## config.mk

```make
export PLATFORM = ihp-sg13g2
export DESIGN_NAME = id_ex_stage
export DESIGN_NICKNAME = d
export VERILOG_FILES = /design/src/rtl/id_ex_stage_pkg.sv /design/src/rtl/id_ex_stage_fwd_mux.sv /design/src/rtl/id_ex_stage.sv
export SDC_FILE = /design/constraint.sdc
export NUM_CORES = 1
export LEC_CHECK = 0
export BUFFER_PORTS_ARGS = -buffer_cell sg13g2_buf_2
export CORE_ASPECT_RATIO = 1.1
export CORE_UTILIZATION = 55
export DETAILED_ROUTE_END_ITERATION = 10
export GPL_TIMING_DRIVEN = 1
export PLACE_DENSITY = 0.94
export SYNTH_ARGS = -nofsm -noshare
export SYNTH_HDL_FRONTEND = slang
export SYNTH_HIERARCHICAL = 1
export SYNTH_SLANG_ARGS = --single-unit
```

## constraint.sdc

```tcl
create_clock -name clk -period 3.65 [get_ports clk]
set_input_delay 0.73 -clock clk [delete_from_list [all_inputs] [get_ports clk]]
set_output_delay 0.73 -clock clk [all_outputs]
set_load 0.02 [all_outputs]
```

## src/rtl/id_ex_stage_pkg.sv

```systemverilog
// ============================================================
// id_ex_stage_pkg : shared pipeline widths, forward selects, bubble control
// Revision: 1.0
// ============================================================
`default_nettype none

package id_ex_stage_pkg;

  localparam int DW_DEF = 32;
  localparam int AW_DEF = 5;
  localparam int CW_DEF = 16;

  typedef enum logic [1:0] {
    FWD_REG = 2'd0,
    FWD_EXM = 2'd1,
    FWD_WB  = 2'd2
  } fwd_sel_e;

  localparam logic [CW_DEF-1:0] C_BUBBLE_CTRL = '0;

endpackage

`default_nettype wire

```

## src/rtl/id_ex_stage_fwd_mux.sv

```systemverilog
// ============================================================
// id_ex_stage_fwd_mux : one EX operand bypass mux, EX/MEM over MEM/WB, r0 never bypassed
// Revision: 1.0
// ============================================================
`default_nettype none

module id_ex_stage_fwd_mux
  import id_ex_stage_pkg::*;
#(
  parameter int DW = DW_DEF,
  parameter int AW = AW_DEF
) (
  input  logic [AW-1:0] src,
  input  logic [DW-1:0] reg_val,
  input  logic          exm_we,
  input  logic [AW-1:0] exm_dst,
  input  logic [DW-1:0] exm_result,
  input  logic          wb_we,
  input  logic [AW-1:0] wb_dst,
  input  logic [DW-1:0] wb_data,
  output logic [DW-1:0] fwd_val,
  output fwd_sel_e      sel
);

  logic w_src_nz;
  assign w_src_nz = (src != '0);

  always_comb begin
    sel     = FWD_REG;
    fwd_val = reg_val;
    if (exm_we && (exm_dst == src) && w_src_nz) begin
      sel     = FWD_EXM;
      fwd_val = exm_result;
    end else if (wb_we && (wb_dst == src) && w_src_nz) begin
      sel     = FWD_WB;
      fwd_val = wb_data;
    end
  end

endmodule

`default_nettype wire

```

## src/rtl/id_ex_stage.sv

```systemverilog
// ============================================================
// id_ex_stage : ID/EX register with operand forwarding and load-use stall.
// Optional macro ID_EX_PERF_EN adds stall/forward event counters.  Revision: 1.0
// ============================================================
`default_nettype none

module id_ex_stage
  import id_ex_stage_pkg::*;
#(
  parameter int DW = DW_DEF,
  parameter int AW = AW_DEF,
  parameter int CW = CW_DEF
) (
  input  logic          clk,
  input  logic          rst_n,
  input  logic          id_valid,
  input  logic [AW-1:0] id_rs,
  input  logic [AW-1:0] id_rt,
  input  logic [DW-1:0] id_rs_data,
  input  logic [DW-1:0] id_rt_data,
  input  logic [DW-1:0] id_imm,
  input  logic [AW-1:0] id_dst,
  input  logic          id_we,
  input  logic          id_ld,
  input  logic [CW-1:0] id_ctrl,
  input  logic          flush_i,
  input  logic          hold_i,
  input  logic          exm_we,
  input  logic [AW-1:0] exm_dst,
  input  logic [DW-1:0] exm_result,
  input  logic          wb_we,
  input  logic [AW-1:0] wb_dst,
  input  logic [DW-1:0] wb_data,
  output logic          stall_o,
  output logic          ex_valid,
  output logic [DW-1:0] ex_opa,
  output logic [DW-1:0] ex_opb,
  output logic [DW-1:0] ex_imm,
  output logic [AW-1:0] ex_dst,
  output logic          ex_we,
  output logic          ex_ld,
  output logic [CW-1:0] ex_ctrl
`ifdef ID_EX_PERF_EN
  ,
  output logic [31:0]   perf_stall_cnt,
  output logic [31:0]   perf_fwd_cnt
`endif
);

  logic          r_valid;
  logic [AW-1:0] r_rs;
  logic [AW-1:0] r_rt;
  logic [DW-1:0] r_opa;
  logic [DW-1:0] r_opb;
  logic [DW-1:0] r_imm;
  logic [AW-1:0] r_dst;
  logic          r_we;
  logic          r_ld;
  logic [CW-1:0] r_ctrl;

  logic [DW-1:0] w_opa;
  logic [DW-1:0] w_opb;
  fwd_sel_e      w_sel_a;
  fwd_sel_e      w_sel_b;
  logic          w_lu;

  id_ex_stage_fwd_mux #(.DW(DW), .AW(AW)) u_fwd_a (
    .src        (r_rs),
    .reg_val    (r_opa),
    .exm_we     (exm_we),
    .exm_dst    (exm_dst),
    .exm_result (exm_result),
    .wb_we      (wb_we),
    .wb_dst     (wb_dst),
    .wb_data    (wb_data),
    .fwd_val    (w_opa),
    .sel        (w_sel_a)
  );

  id_ex_stage_fwd_mux #(.DW(DW), .AW(AW)) u_fwd_b (
    .src        (r_rt),
    .reg_val    (r_opb),
    .exm_we     (exm_we),
    .exm_dst    (exm_dst),
    .exm_result (exm_result),
    .wb_we      (wb_we),
    .wb_dst     (wb_dst),
    .wb_data    (wb_data),
    .fwd_val    (w_opb),
    .sel        (w_sel_b)
  );

  assign w_lu = r_valid && r_ld && (r_dst != '0) && id_valid &&
                ((r_dst == id_rs) || (r_dst == id_rt));

  assign stall_o  = hold_i || (w_lu && !flush_i);
  assign ex_valid = r_valid;
  assign ex_opa   = w_opa;
  assign ex_opb   = w_opb;
  assign ex_imm   = r_imm;
  assign ex_dst   = r_dst;
  assign ex_we    = r_valid && r_we;
  assign ex_ld    = r_valid && r_ld;
  assign ex_ctrl  = r_ctrl;

  always_ff @(posedge clk or negedge rst_n) begin
    if (!rst_n) begin
      r_valid <= 1'b0;
      r_rs    <= '0;
      r_rt    <= '0;
      r_opa   <= '0;
      r_opb   <= '0;
      r_imm   <= '0;
      r_dst   <= '0;
      r_we    <= 1'b0;
      r_ld    <= 1'b0;
      r_ctrl  <= '0;
    end else if (hold_i) begin
      // Capture bypassed values so a producer retiring during the hold is not lost.
      r_opa <= w_opa;
      r_opb <= w_opb;
    end else if (flush_i || w_lu) begin
      r_valid <= 1'b0;
      r_we    <= 1'b0;
      r_ld    <= 1'b0;
      r_ctrl  <= CW'(C_BUBBLE_CTRL);
    end else begin
      r_valid <= id_valid;
      r_rs    <= id_rs;
      r_rt    <= id_rt;
      r_opa   <= id_rs_data;
      r_opb   <= id_rt_data;
      r_imm   <= id_imm;
      r_dst   <= id_dst;
      r_we    <= id_we;
      r_ld    <= id_ld;
      r_ctrl  <= id_valid ? id_ctrl : CW'(C_BUBBLE_CTRL);
    end
  end

`ifdef ID_EX_PERF_EN
  logic [31:0] r_perf_stall;
  logic [31:0] r_perf_fwd;

  always_ff @(posedge clk or negedge rst_n) begin
    if (!rst_n) begin
      r_perf_stall <= '0;
      r_perf_fwd   <= '0;
    end else begin
      if (w_lu && !hold_i && !flush_i)
        r_perf_stall <= r_perf_stall + 32'd1;
      if (r_valid && ((w_sel_a != FWD_REG) || (w_sel_b != FWD_REG)))
        r_perf_fwd <= r_perf_fwd + 32'd1;
    end
  end

  assign perf_stall_cnt = r_perf_stall;
  assign perf_fwd_cnt   = r_perf_fwd;
`else
  logic w_unused_sel;
  assign w_unused_sel = |{w_sel_a, w_sel_b};
`endif

endmodule

`default_nettype wire

```

# After elaboration in Yosys (flattened, before gate mapping)

Cells that the tools add are included.

Bits in registers: 130
Bits in latches: 0
Memory bits (writable): 0
ROM bits: 0
Input bits: 210
Output and inout port bits: 121
Memories kept: 0

Add/sub/neg operators: 0
Multiply operators: 0
Div/mod/pow operators: 0
$lt $le $gt $ge: 0
Eq/ne operators: 7
Shift operators: 0
Mux-type cells: 13
Bitwise operators: 2
Reductions and logical operators: 22

Operators by type and width:

| operator           | number |
|---|---|
| $mux 32            | 8 |
| $mux 16            | 2 |
| $eq 5x5->1         | 6 |
| $reduce_bool 5->1  | 3 |
| $logic_and 1x1->1  | 14 |
| $logic_or 1x1->1   | 3 |
| $mux 1             | 3 |
| $ne 2x2->1 const B | 1 |
| $not 1->1          | 2 |
| $reduce_and 2->1   | 1 |
| $logic_not 1->1    | 1 |

# Logic depth before layout (Yosys ltp)

Gate-level depths: netlist of the first run.

Depth after elaboration: 7
Mapped depth: 9
Depth with buffers taken out: 6

# Modules after synthesis

The synthesis of the first run kept the hierarchy.

By module, submodules not included:

| module              | instances | cells an instance | area an instance (sq um) | seq. area each (sq um) |
|---|---|---|---|---|
| id_ex_stage         | 1         | 567               | 11,071.4                 | 6,368.5 |
| id_ex_stage_fwd_mux | 2         | 281               | 2,608.5                  | 0.0 |

# Least setup slack after synthesis of the first run

Ideal clock, no wire load.

Kind: input port to output port
From: input port wb_dst[2]
To: output port ex_opa[30]
Arrival: 1.601 ns
Data required time: 2.920 ns
Setup slack: 1.319 ns
Stages: 5
Path through: xor2_1 -> nor4_2 -> buf_8 -> a21o_1 -> a22oi_1

Cells in the longest elaborated chain, start to end: 5

Ends and longest elaborated chain:

| what                           | line                      | RTL |
|---|---|---|
| start, declared                | id_ex_stage.sv:32         | `input logic [AW-1:0] wb_dst,` |
| $eq 5x5->1                     | id_ex_stage_fwd_mux.sv:34 | `end else if (wb_we && (wb_dst == src) && w_src_nz) begin` |
| $logic_and 1x1->1 (2 in a row) | id_ex_stage_fwd_mux.sv:34 |  |
| $mux 32                        | id_ex_stage_fwd_mux.sv:34 |  |
| $mux 32                        | id_ex_stage_fwd_mux.sv:31 | `if (exm_we && (exm_dst == src) && w_src_nz) begin` |
| end, declared                  | id_ex_stage.sv:36         | `output logic [DW-1:0] ex_opa,` |

Every way passes these cells.

# Final worst setup path of the first run

From: input port exm_dst[0]
To: output port ex_opa[12]

Cells in the longest elaborated chain, start to end: 4

Ends and longest elaborated chain:

| what                           | line                      | RTL |
|---|---|---|
| start, declared                | id_ex_stage.sv:29         | `input logic [AW-1:0] exm_dst,` |
| $eq 5x5->1                     | id_ex_stage_fwd_mux.sv:31 |  |
| $logic_and 1x1->1 (2 in a row) | id_ex_stage_fwd_mux.sv:31 |  |
| $mux 32                        | id_ex_stage_fwd_mux.sv:31 |  |

Every way passes these cells.

==> impl_metrics.json, run 1 <==
{
  "wl_um": 48300,
  "crit_arrival_ns": 2.34,
  "p_sw_share_pct": 25.1,
  "clockRootBuffer": "buf_8",
  "path_clk_slew_ns": 0.02,
  "layout_commonest_cell": "buf_2",
  "wl_metal4_um": 4960,
  "cp.buffers_inverters": 4,
  "internal-power_mw": 3.85,
  "grt_use_total_pct": 14.6,
  "rr_endpoint": "ex_ctrl[7]",
  "nets": 1776,
  "ctsResizeCount": 0,
  "startpoint_type": "primary input",
  "final_cell_mix": "buf_2 (332), nor2_1 (195), buf_1 (175)",
  "r2r_start": "ex_dst[3]",
  "nWellTaps": 0,
  "grt_antenna_before_repair": 0,
  "numPortBuffers": 330,
  "setup_viol": 0,
  "finalCritPeriodShare_pct": 84.1,
  "hold_ws_ns": 0.291,
  "slew_viol_final": 0,
  "netlist_area_um2": 16300,
  "violations": "fanout limit",
  "syn_inst": 1125,
  "fmax_ghz": 0.326,
  "worstMarginPinSlew_ns": 0.537,
  "power_density_nw_per_um2": 248,
  "outcome": "finished, violations left",
  "rsz0062_at_grt": "false",
  "hp-start": "ex_ctrl[14]",
  "crit_path_end_kind": "output port",
  "viasPerCell": 6.66,
  "core_um2": 29100,
  "grt_overflow": 0,
  "antenna_cells": 0,
  "cts_buffers": 49,
  "drv_fanout": 1,
  "seqPwrFrac_pct": 43.1,
  "h-tree-depth": 5,
  "avgSynthCellArea_um2": 14.5,
  "r2r_setup_slack_ns": 1.64,
  "gp_congestion": 0.622,
  "synth_nets": 1335,
  "min_path_cells": 2,
  "hold_path.class": "flop to flop",
  "detail-route-antenna-nets": 0,
  "drcViolationCount": 0,
  "dr_wl_metal3_um": 20500,
  "vdd_drop_max_uv": 7410,
  "dr.first_iter.drc_count": 882,
  "die_h_um": 215,
  "p_sw_mw": 1.29,
  "skew_ns": 0.00802,
  "crit_path_max_incr_delay_ns": 0.43,
  "layout-drive-gt1-share_pct": 24.7,
  "criticalPathCategory": "primary input to output port",
  "pin_count": 331,
  "die_w_um": 199,
  "clock_path_buffers": 3,
  "finalPower_mw": 5.13,
  "power_frac_clock_pct": 35.9,
  "finalHoldViolations": 0,
  "final_cells": 1566,
  "synthToLayoutAreaGrowth_pct": 27.1,
  "p_comb_share_pct": 20.9,
  "place_inst": 1515,
  "die_area_um2": 42800,
  "path_delay_family": "buffers and inverters",
  "start_util_pct": 55.9,
  "wl_per_cell_um": 30.9,
  "post_cts.repair.setup_buffers": 0,
  "whs_endpoint": "ex_ctrl[14]",
  "dp_slack_ns": 0.652,
  "first_pass_iters": 5,
  "leakage_nw": 688,
  "cts_sinks": 130,
  "clock_latency_ns": 0.37,
  "hpwl_um": 39300,
  "fin_ws_ns": 0.580,
  "maxCapViolCount": 0,
  "critPathRequiredTime_ns": 2.92,
  "crit_chain": "buf_2, or2_1, a221oi_1, and2_1, buf_1, buf_1, a22oi_1, buf_2",
  "tns_ns": 0,
  "yosysWarnings": 5,
  "cp_max_fo": 8,
  "grt_max_degree": 17,
  "cts_tree": "built",
  "grt_pass1_wl_um": 72000,
  "wl_metal2_um": 22800,
  "grt_pass1_vias": 10111,
  "vias": 10430,
  "row_count": 47,
  "reg2reg_depth": 8,
  "hold_buffers": 0,
  "slew_headroom_pct": 78.6,
  "crit_path_top_delay_cell": "a221oi_1",
  "fin_crit_ns": 3.07
}
## state kept, by name (all words and copies together) (netlist names)
name      cells
r_opb        32
r_rs          5
r_opa        32
r_ld          1
r_rt          5
r_we          1
ex_valid      1
ex_dst        5
ex_imm       32
ex_ctrl      16
## power groups by stage
| stage | clock network [mW] | registers (mW) | logic (mW) |
|---|---|---|---|
| floorplan | 0 | 2.24 | 0.603 |
| CTS | 1.85 | 2.21 | 1.06 |
| global route | 1.92 | 2.23 | 1.16 |
| detailed placement | 0 | 2.22 | 1.05 |
| finish | 1.84 | 2.22 | 1.08 |
| global placement | 0 | 2.21 | 1.02 |
## stage by stage
| step | instance area (µm²) | utilization, % |
|---|---|---|
| final | 20700 | 71.1 |
| after global routing | 20700 | 71.1 |
| after CTS | 20700 | 71.1 |
| after detailed placement | 19200 | 65.9 |
| after global placement | 19200 | 65.9 |
| after floorplan | 16300 | - |
## worst max-delay path by stage
stage          slack (ns)         end  cells past startpoint       start
6_report             0.58  ex_opa[12]                      8  exm_dst[0]
5_1_grt              0.51  ex_opa[13]                      8   wb_dst[2]
4_1_cts              0.65  ex_opa[12]                      8  exm_dst[0]
3_5_place_dp         0.65  ex_opa[12]                      8  exm_dst[0]
3_3_place_gp         0.73  ex_opb[30]                      8  exm_dst[0]
2_1_floorplan        1.32  ex_opa[10]                      5   wb_dst[2]
## area by class of cell
class | instances | area, µm²
Clock buffer | 49 | 1500
Clock inverter | 2 | 10.9
Timing Repair Buffer | 507 | 4280
Multi-Input combinational cell | 739 | 7750
Fill cell | 1295 | 8400
Sequential cell | 130 | 6370
Inverter | 139 | 757
## worst min-delay path, cell delays in order (launching register included)
cell and delay [ns]:
dfrbpq_1 0.18, nand2_1 0.04, o21ai_1 0.04
## routing by layer
layer	part of all wire [%]	global-route usage [%]
Metal2	47	36.6
Metal4	10	1.93
Metal5	0.31	0
Metal3	42	21.7
Note: power is estimated with default switching activity, not from simulation.
==> inputs of run 2 (changes only) <==
--- a/config.mk
+++ b/config.mk
@@ -7,10 +7,10 @@
 export LEC_CHECK = 0
 export BUFFER_PORTS_ARGS = -buffer_cell sg13g2_buf_2
 export CORE_ASPECT_RATIO = 1.1
-export CORE_UTILIZATION = 55
+export CORE_UTILIZATION = 53
 export DETAILED_ROUTE_END_ITERATION = 10
 export GPL_TIMING_DRIVEN = 1
-export PLACE_DENSITY = 0.94
+export PLACE_DENSITY = 0.92
 export SYNTH_ARGS = -nofsm -noshare
 export SYNTH_HDL_FRONTEND = slang
 export SYNTH_HIERARCHICAL = 1
==> constraint.sdc (replaced) <==
create_clock -name clk -period 3.1 [get_ports clk]
set_input_delay 0.62 -clock clk [delete_from_list [all_inputs] [get_ports clk]]
set_output_delay 0.62 -clock clk [all_outputs]
set_load 0.02 [all_outputs]
==> run 2 against run 1 <==
Against the previous run:
- the run still ends with fanout limit unresolved
- final cell count increased by 0.77%
- sequential share of layout area fell by 0.15 points
- routed wire length increased by 0.32%
- sequential cell count unchanged
- die area up 3.1%
- total power up 18%
- largest power group unchanged
- highest routed layer unchanged
==> impl_metrics.json, run 2 (synthesized netlist as in run 1, its figures left out) <==
{
  "row_count": 48,
  "wl_um": 48500,
  "setup_viol": 0,
  "skew_ns": 0.00925,
  "pin_count": 331,
  "cts_buffers": 49,
  "cpMostUsedCell": "buf_1",
  "worstMarginPinSlew_ns": 0.578,
  "core_um2": 30200,
  "r2r_start": "ex_dst[4]",
  "power_density_nw_per_um2": 291,
  "wl_per_cell_um": 30.7,
  "grt_antenna_before_repair": 0,
  "final_cell_mix": "buf_2 (339), nor2_1 (195), buf_1 (180)",
  "detail-route-antenna-nets": 0,
  "layout_commonest_cell": "buf_2",
  "antenna_cells": 0,
  "die_w_um": 202,
  "clock_path_buffers": 3,
  "tns_ns": 0,
  "r2r_setup_slack_ns": 1.09,
  "ctsResizeCount": 0,
  "crit_path_max_incr_delay_ns": 0.18,
  "place_area_um2": 19300,
  "crit_arrival_ns": 2.10,
  "grt_overflow": 0,
  "finalCritPeriodShare_pct": 87.6,
  "hpwl_um": 39200,
  "crit_chain": "buf_2, buf_1, buf_1, buf_1, buf_1, nand2_1, nor4_1, a22oi_1, a22oi_1, buf_2",
  "first_pass_iters": 5,
  "die_area_um2": 44200,
  "dr.first_iter.drc_count": 971,
  "vdd_drop_max_uv": 7440,
  "reg2reg_depth": 9,
  "post_cts.repair.setup_buffers": 0,
  "fmax_ghz": 0.368,
  "layout-drive-gt1-share_pct": 25.0,
  "slew_headroom_pct": 77.0,
  "whs_endpoint": "ex_ctrl[11]",
  "cts_tree": "built",
  "cts_sinks": 130,
  "final_area_um2": 20800,
  "hold_path.class": "flop to flop",
  "path_clk_slew_ns": 0.03,
  "rr_endpoint": "r_opb[23]",
  "start_util_pct": 53.8,
  "numPortBuffers": 330,
  "nets": 1788,
  "rsz0062_at_grt": "false",
  "violations": "fanout limit",
  "fillers": 1399,
  "die_h_um": 219,
  "grt_pass1_wl_um": 72500,
  "grt_pass1_vias": 10245,
  "slew_viol_final": 0,
  "nWellTaps": 0,
  "crit_path_top_delay_cell": "buf_1",
  "leakage_nw": 752,
  "drv_fanout": 1,
  "outcome": "finished, violations left",
  "startpoint_type": "primary input",
  "min_path_cells": 2,
  "crit_path_end_kind": "output port",
  "clock_latency_ns": 0.37,
  "drcViolationCount": 0,
  "h-tree-depth": 5,
  "grt_use_total_pct": 14.3,
  "finalHoldViolations": 0,
  "fin_crit_ns": 2.72,
  "grt_max_degree": 17,
  "hold_buffers": 0,
  "cp_max_fo": 8,
  "gp_congestion": 0.612,
  "hp-start": "ex_ctrl[11]",
  "vias": 10405,
  "viasPerCell": 6.59,
  "critPathRequiredTime_ns": 2.48,
  "synthToLayoutAreaGrowth_pct": 27.7,
  "criticalPathCategory": "primary input to output port",
  "maxCapViolCount": 0,
  "clockRootBuffer": "buf_8"
}
-- run 2: critical path, delay by kind of cell --
family                 cells  cell delay [ns]
AO/OA/AOI/OAI              2             0.30
buffers and inverters      6             0.91
AND/OR/NAND/NOR            2             0.26
-- run 2: layer usage --
metal,part of all wire [%],wire [µm],track usage [%]
Metal5,0.20,96,0
Metal4,9.9,4810,2.02
Metal3,44,21100,21.8
Metal2,46,22400,35.0
-- run 2: how the worst max path moves through the flow --
stage | from | end | slack (ns) | cells after the start
2_1_floorplan | wb_dst[2] | ex_opa[10] | 0.99 | 5
3_3_place_gp | exm_dst[1] | ex_opa[10] | 0.50 | 8
3_5_place_dp | exm_dst[1] | ex_opa[10] | 0.42 | 8
4_1_cts | wb_we | ex_opa[24] | 0.41 | 10
5_1_grt | exm_dst[0] | ex_opb[9] | 0.28 | 8
6_report | wb_we | ex_opa[24] | 0.38 | 10
-- run 2: through the flow --
step	power [mW]	hold WS, ns	util, %	std cells	setup slack [ns]
after CTS	6.03	0.292	68.7	1578	0.415
after floorplan	3.35	0.261	-	1125	0.990
after global routing	6.25	0.309	68.7	1578	0.277
after detailed placement	3.86	0.283	63.7	1527	0.421
final	6.04	0.287	68.7	1578	0.384
after global placement	3.82	0.271	63.7	1527	0.499
-- run 2: layout make-up --
type                    instances  area [µm²]  area share, %
flip-flops and latches        130        6370           30.7
repair buffers                519        4380           21.1
clock inverters                 2        10.9         0.0524
inverters                     139         757           3.64
multi-input cells             739        7750           37.3
clock buffers                  49        1500           7.24
-- run 2: report_power, final --
group	switching [mW]	internal [mW]
Clock	0.629	1.53
Sequential	0.106	2.51
Combinational	0.769	0.498
Total	1.51	4.53
==> inputs of run 3 (changes only) <==
--- a/config.mk
+++ b/config.mk
@@ -10,7 +10,7 @@
 export CORE_UTILIZATION = 53
 export DETAILED_ROUTE_END_ITERATION = 10
 export GPL_TIMING_DRIVEN = 1
-export PLACE_DENSITY = 0.92
+export PLACE_DENSITY = 0.87
 export SYNTH_ARGS = -nofsm -noshare
 export SYNTH_HDL_FRONTEND = slang
 export SYNTH_HIERARCHICAL = 1
==> run 3 against run 2 <==
Against the previous run:
- the flow still finishes with violations (fanout limit)
- highest routed layer unchanged
- sequential power hardly changed
- utilization stayed put
- count of clock-buffer cells in the layout unchanged
- die area did not move
- critical path type unchanged
==> impl_metrics.json, run 3 (synthesized netlist as in run 1, its figures left out) <==
{
  "final_cell_mix": "buf_2 (335), nor2_1 (195), buf_1 (185)",
  "clock_path_buffers": 3,
  "vdd_drop_max_uv": 3460,
  "maxCapViolCount": 0,
  "worstMarginPinSlew_ns": 0.460,
  "cts_tree": "built",
  "die_w_um": 202,
  "clock_latency_ns": 0.37,
  "criticalPathCategory": "primary input to output port",
  "nWellTaps": 0,
  "hpwl_um": 39000,
  "start_util_pct": 53.8,
  "grt_pass1_wl_um": 71300,
  "cts_buffers": 49,
  "pin_count": 331,
  "finalPower_mw": 6.04,
  "reg2reg_depth": 9,
  "grt_use_total_pct": 14.0,
  "place_inst": 1528,
  "antenna_cells": 0,
  "layout_commonest_cell": "buf_2",
  "die_h_um": 219,
  "grt_antenna_before_repair": 0,
  "leakage_nw": 741,
  "wl_um": 47600,
  "setup_viol": 0,
  "final_area_um2": 20800,
  "grt_overflow": 0,
  "drv_fanout": 1,
  "final_cells": 1579,
  "fin_crit_ns": 2.70,
  "critPathRequiredTime_ns": 2.48,
  "hold_buffers": 0,
  "vias": 10296,
  "row_count": 48,
  "cts_sinks": 130,
  "nets": 1789,
  "grt_pass1_vias": 9939,
  "violations": "fanout limit",
  "startpoint_type": "primary input",
  "h-tree-depth": 5,
  "min_path_cells": 2,
  "post_cts.repair.setup_buffers": 0,
  "outcome": "finished, violations left",
  "finalCritPeriodShare_pct": 87.2,
  "dr.first_iter.drc_count": 952,
  "hold_ws_ns": 0.290,
  "tns_ns": 0,
  "skew_ns": 0.00635,
  "drcViolationCount": 0,
  "rsz0062_at_grt": "false",
  "ctsResizeCount": 0,
  "viasPerCell": 6.52,
  "path_clk_slew_ns": 0.02,
  "place_area_um2": 19300,
  "layout-drive-gt1-share_pct": 24.7,
  "clockRootBuffer": "buf_8",
  "gp_congestion": 0.607,
  "hold_path.class": "flop to flop",
  "finalHoldViolations": 0,
  "die_area_um2": 44200,
  "wl_per_cell_um": 30.1,
  "crit_path_end_kind": "output port",
  "crit_arrival_ns": 2.08,
  "numPortBuffers": 330,
  "slew_viol_final": 0,
  "fmax_ghz": 0.370,
  "first_pass_iters": 5,
  "cp_max_fo": 8,
  "slew_headroom_pct": 81.7,
  "grt_max_degree": 17,
  "power_density_nw_per_um2": 291,
  "core_um2": 30200,
  "detail-route-antenna-nets": 0,
  "synthToLayoutAreaGrowth_pct": 27.7
}
==> run 3: changes by cell type in the layout (fill, tap and decap cells not counted) <==
cell	previous run	this run
buf_1	180	185
buf_2	339	335
==> run 3: path summary, 6_finish.rpt <==
path | start | slack, ns | end
max | exm_dst[2] | 0.40 | ex_opb[5]
min | ex_ctrl[8] | 0.29 | ex_ctrl[8]
max reg2reg | ex_dst[1] | 1.15 | r_opb[24]
min reg2reg | ex_ctrl[8] | 0.29 | ex_ctrl[8]
max in group asynchronous | rst_n | 1.82 | ex_imm[20]
min in group asynchronous | rst_n | 0.53 | r_rt[2]
==> run 3: per-layer routing <==
layer / global-route usage, % / wire [µm] / vias to the layer above
Metal1: - / - / 4936
Metal2: 35.4 / 22700 / 4698
Metal3: 21.2 / 20300 / 648
Metal4: 1.38 / 4500 / 14
Metal5: 0 / 137 / -
==> run 3: power breakdown <==
group / internal (mW) / switching (mW) / total (mW)
clock network: 1.53 / 0.641 / 2.17
registers: 2.51 / 0.0991 / 2.61
logic: 0.496 / 0.766 / 1.26
==> run 3: per-stage QoR <==
| stage | utilization, % | setup slack [ns] |
|---|---|---|
| floorplan | - | 0.990 |
| global placement | 63.7 | 0.508 |
| detailed placement | 63.7 | 0.416 |
| CTS | 68.7 | 0.409 |
| global route | 68.7 | 0.318 |
| finish | 68.7 | 0.396 |
==> run 3: area by class of cell <==
class	count	area, µm²
multi-input combinational	739	7750
sequential	130	6370
timing repair buffer	520	4380
fill	1446	9450
clock buffer	49	1500
inverter	139	757
clock inverter	2	10.9
==> run 3: critical path: stages <==
cell and delay, ns:
buf_2 0.08, xor2_1 0.12, nor4_2 0.32, and2_1 0.28
buf_2 0.19, buf_1 0.19, a22oi_1 0.15, buf_2 0.13
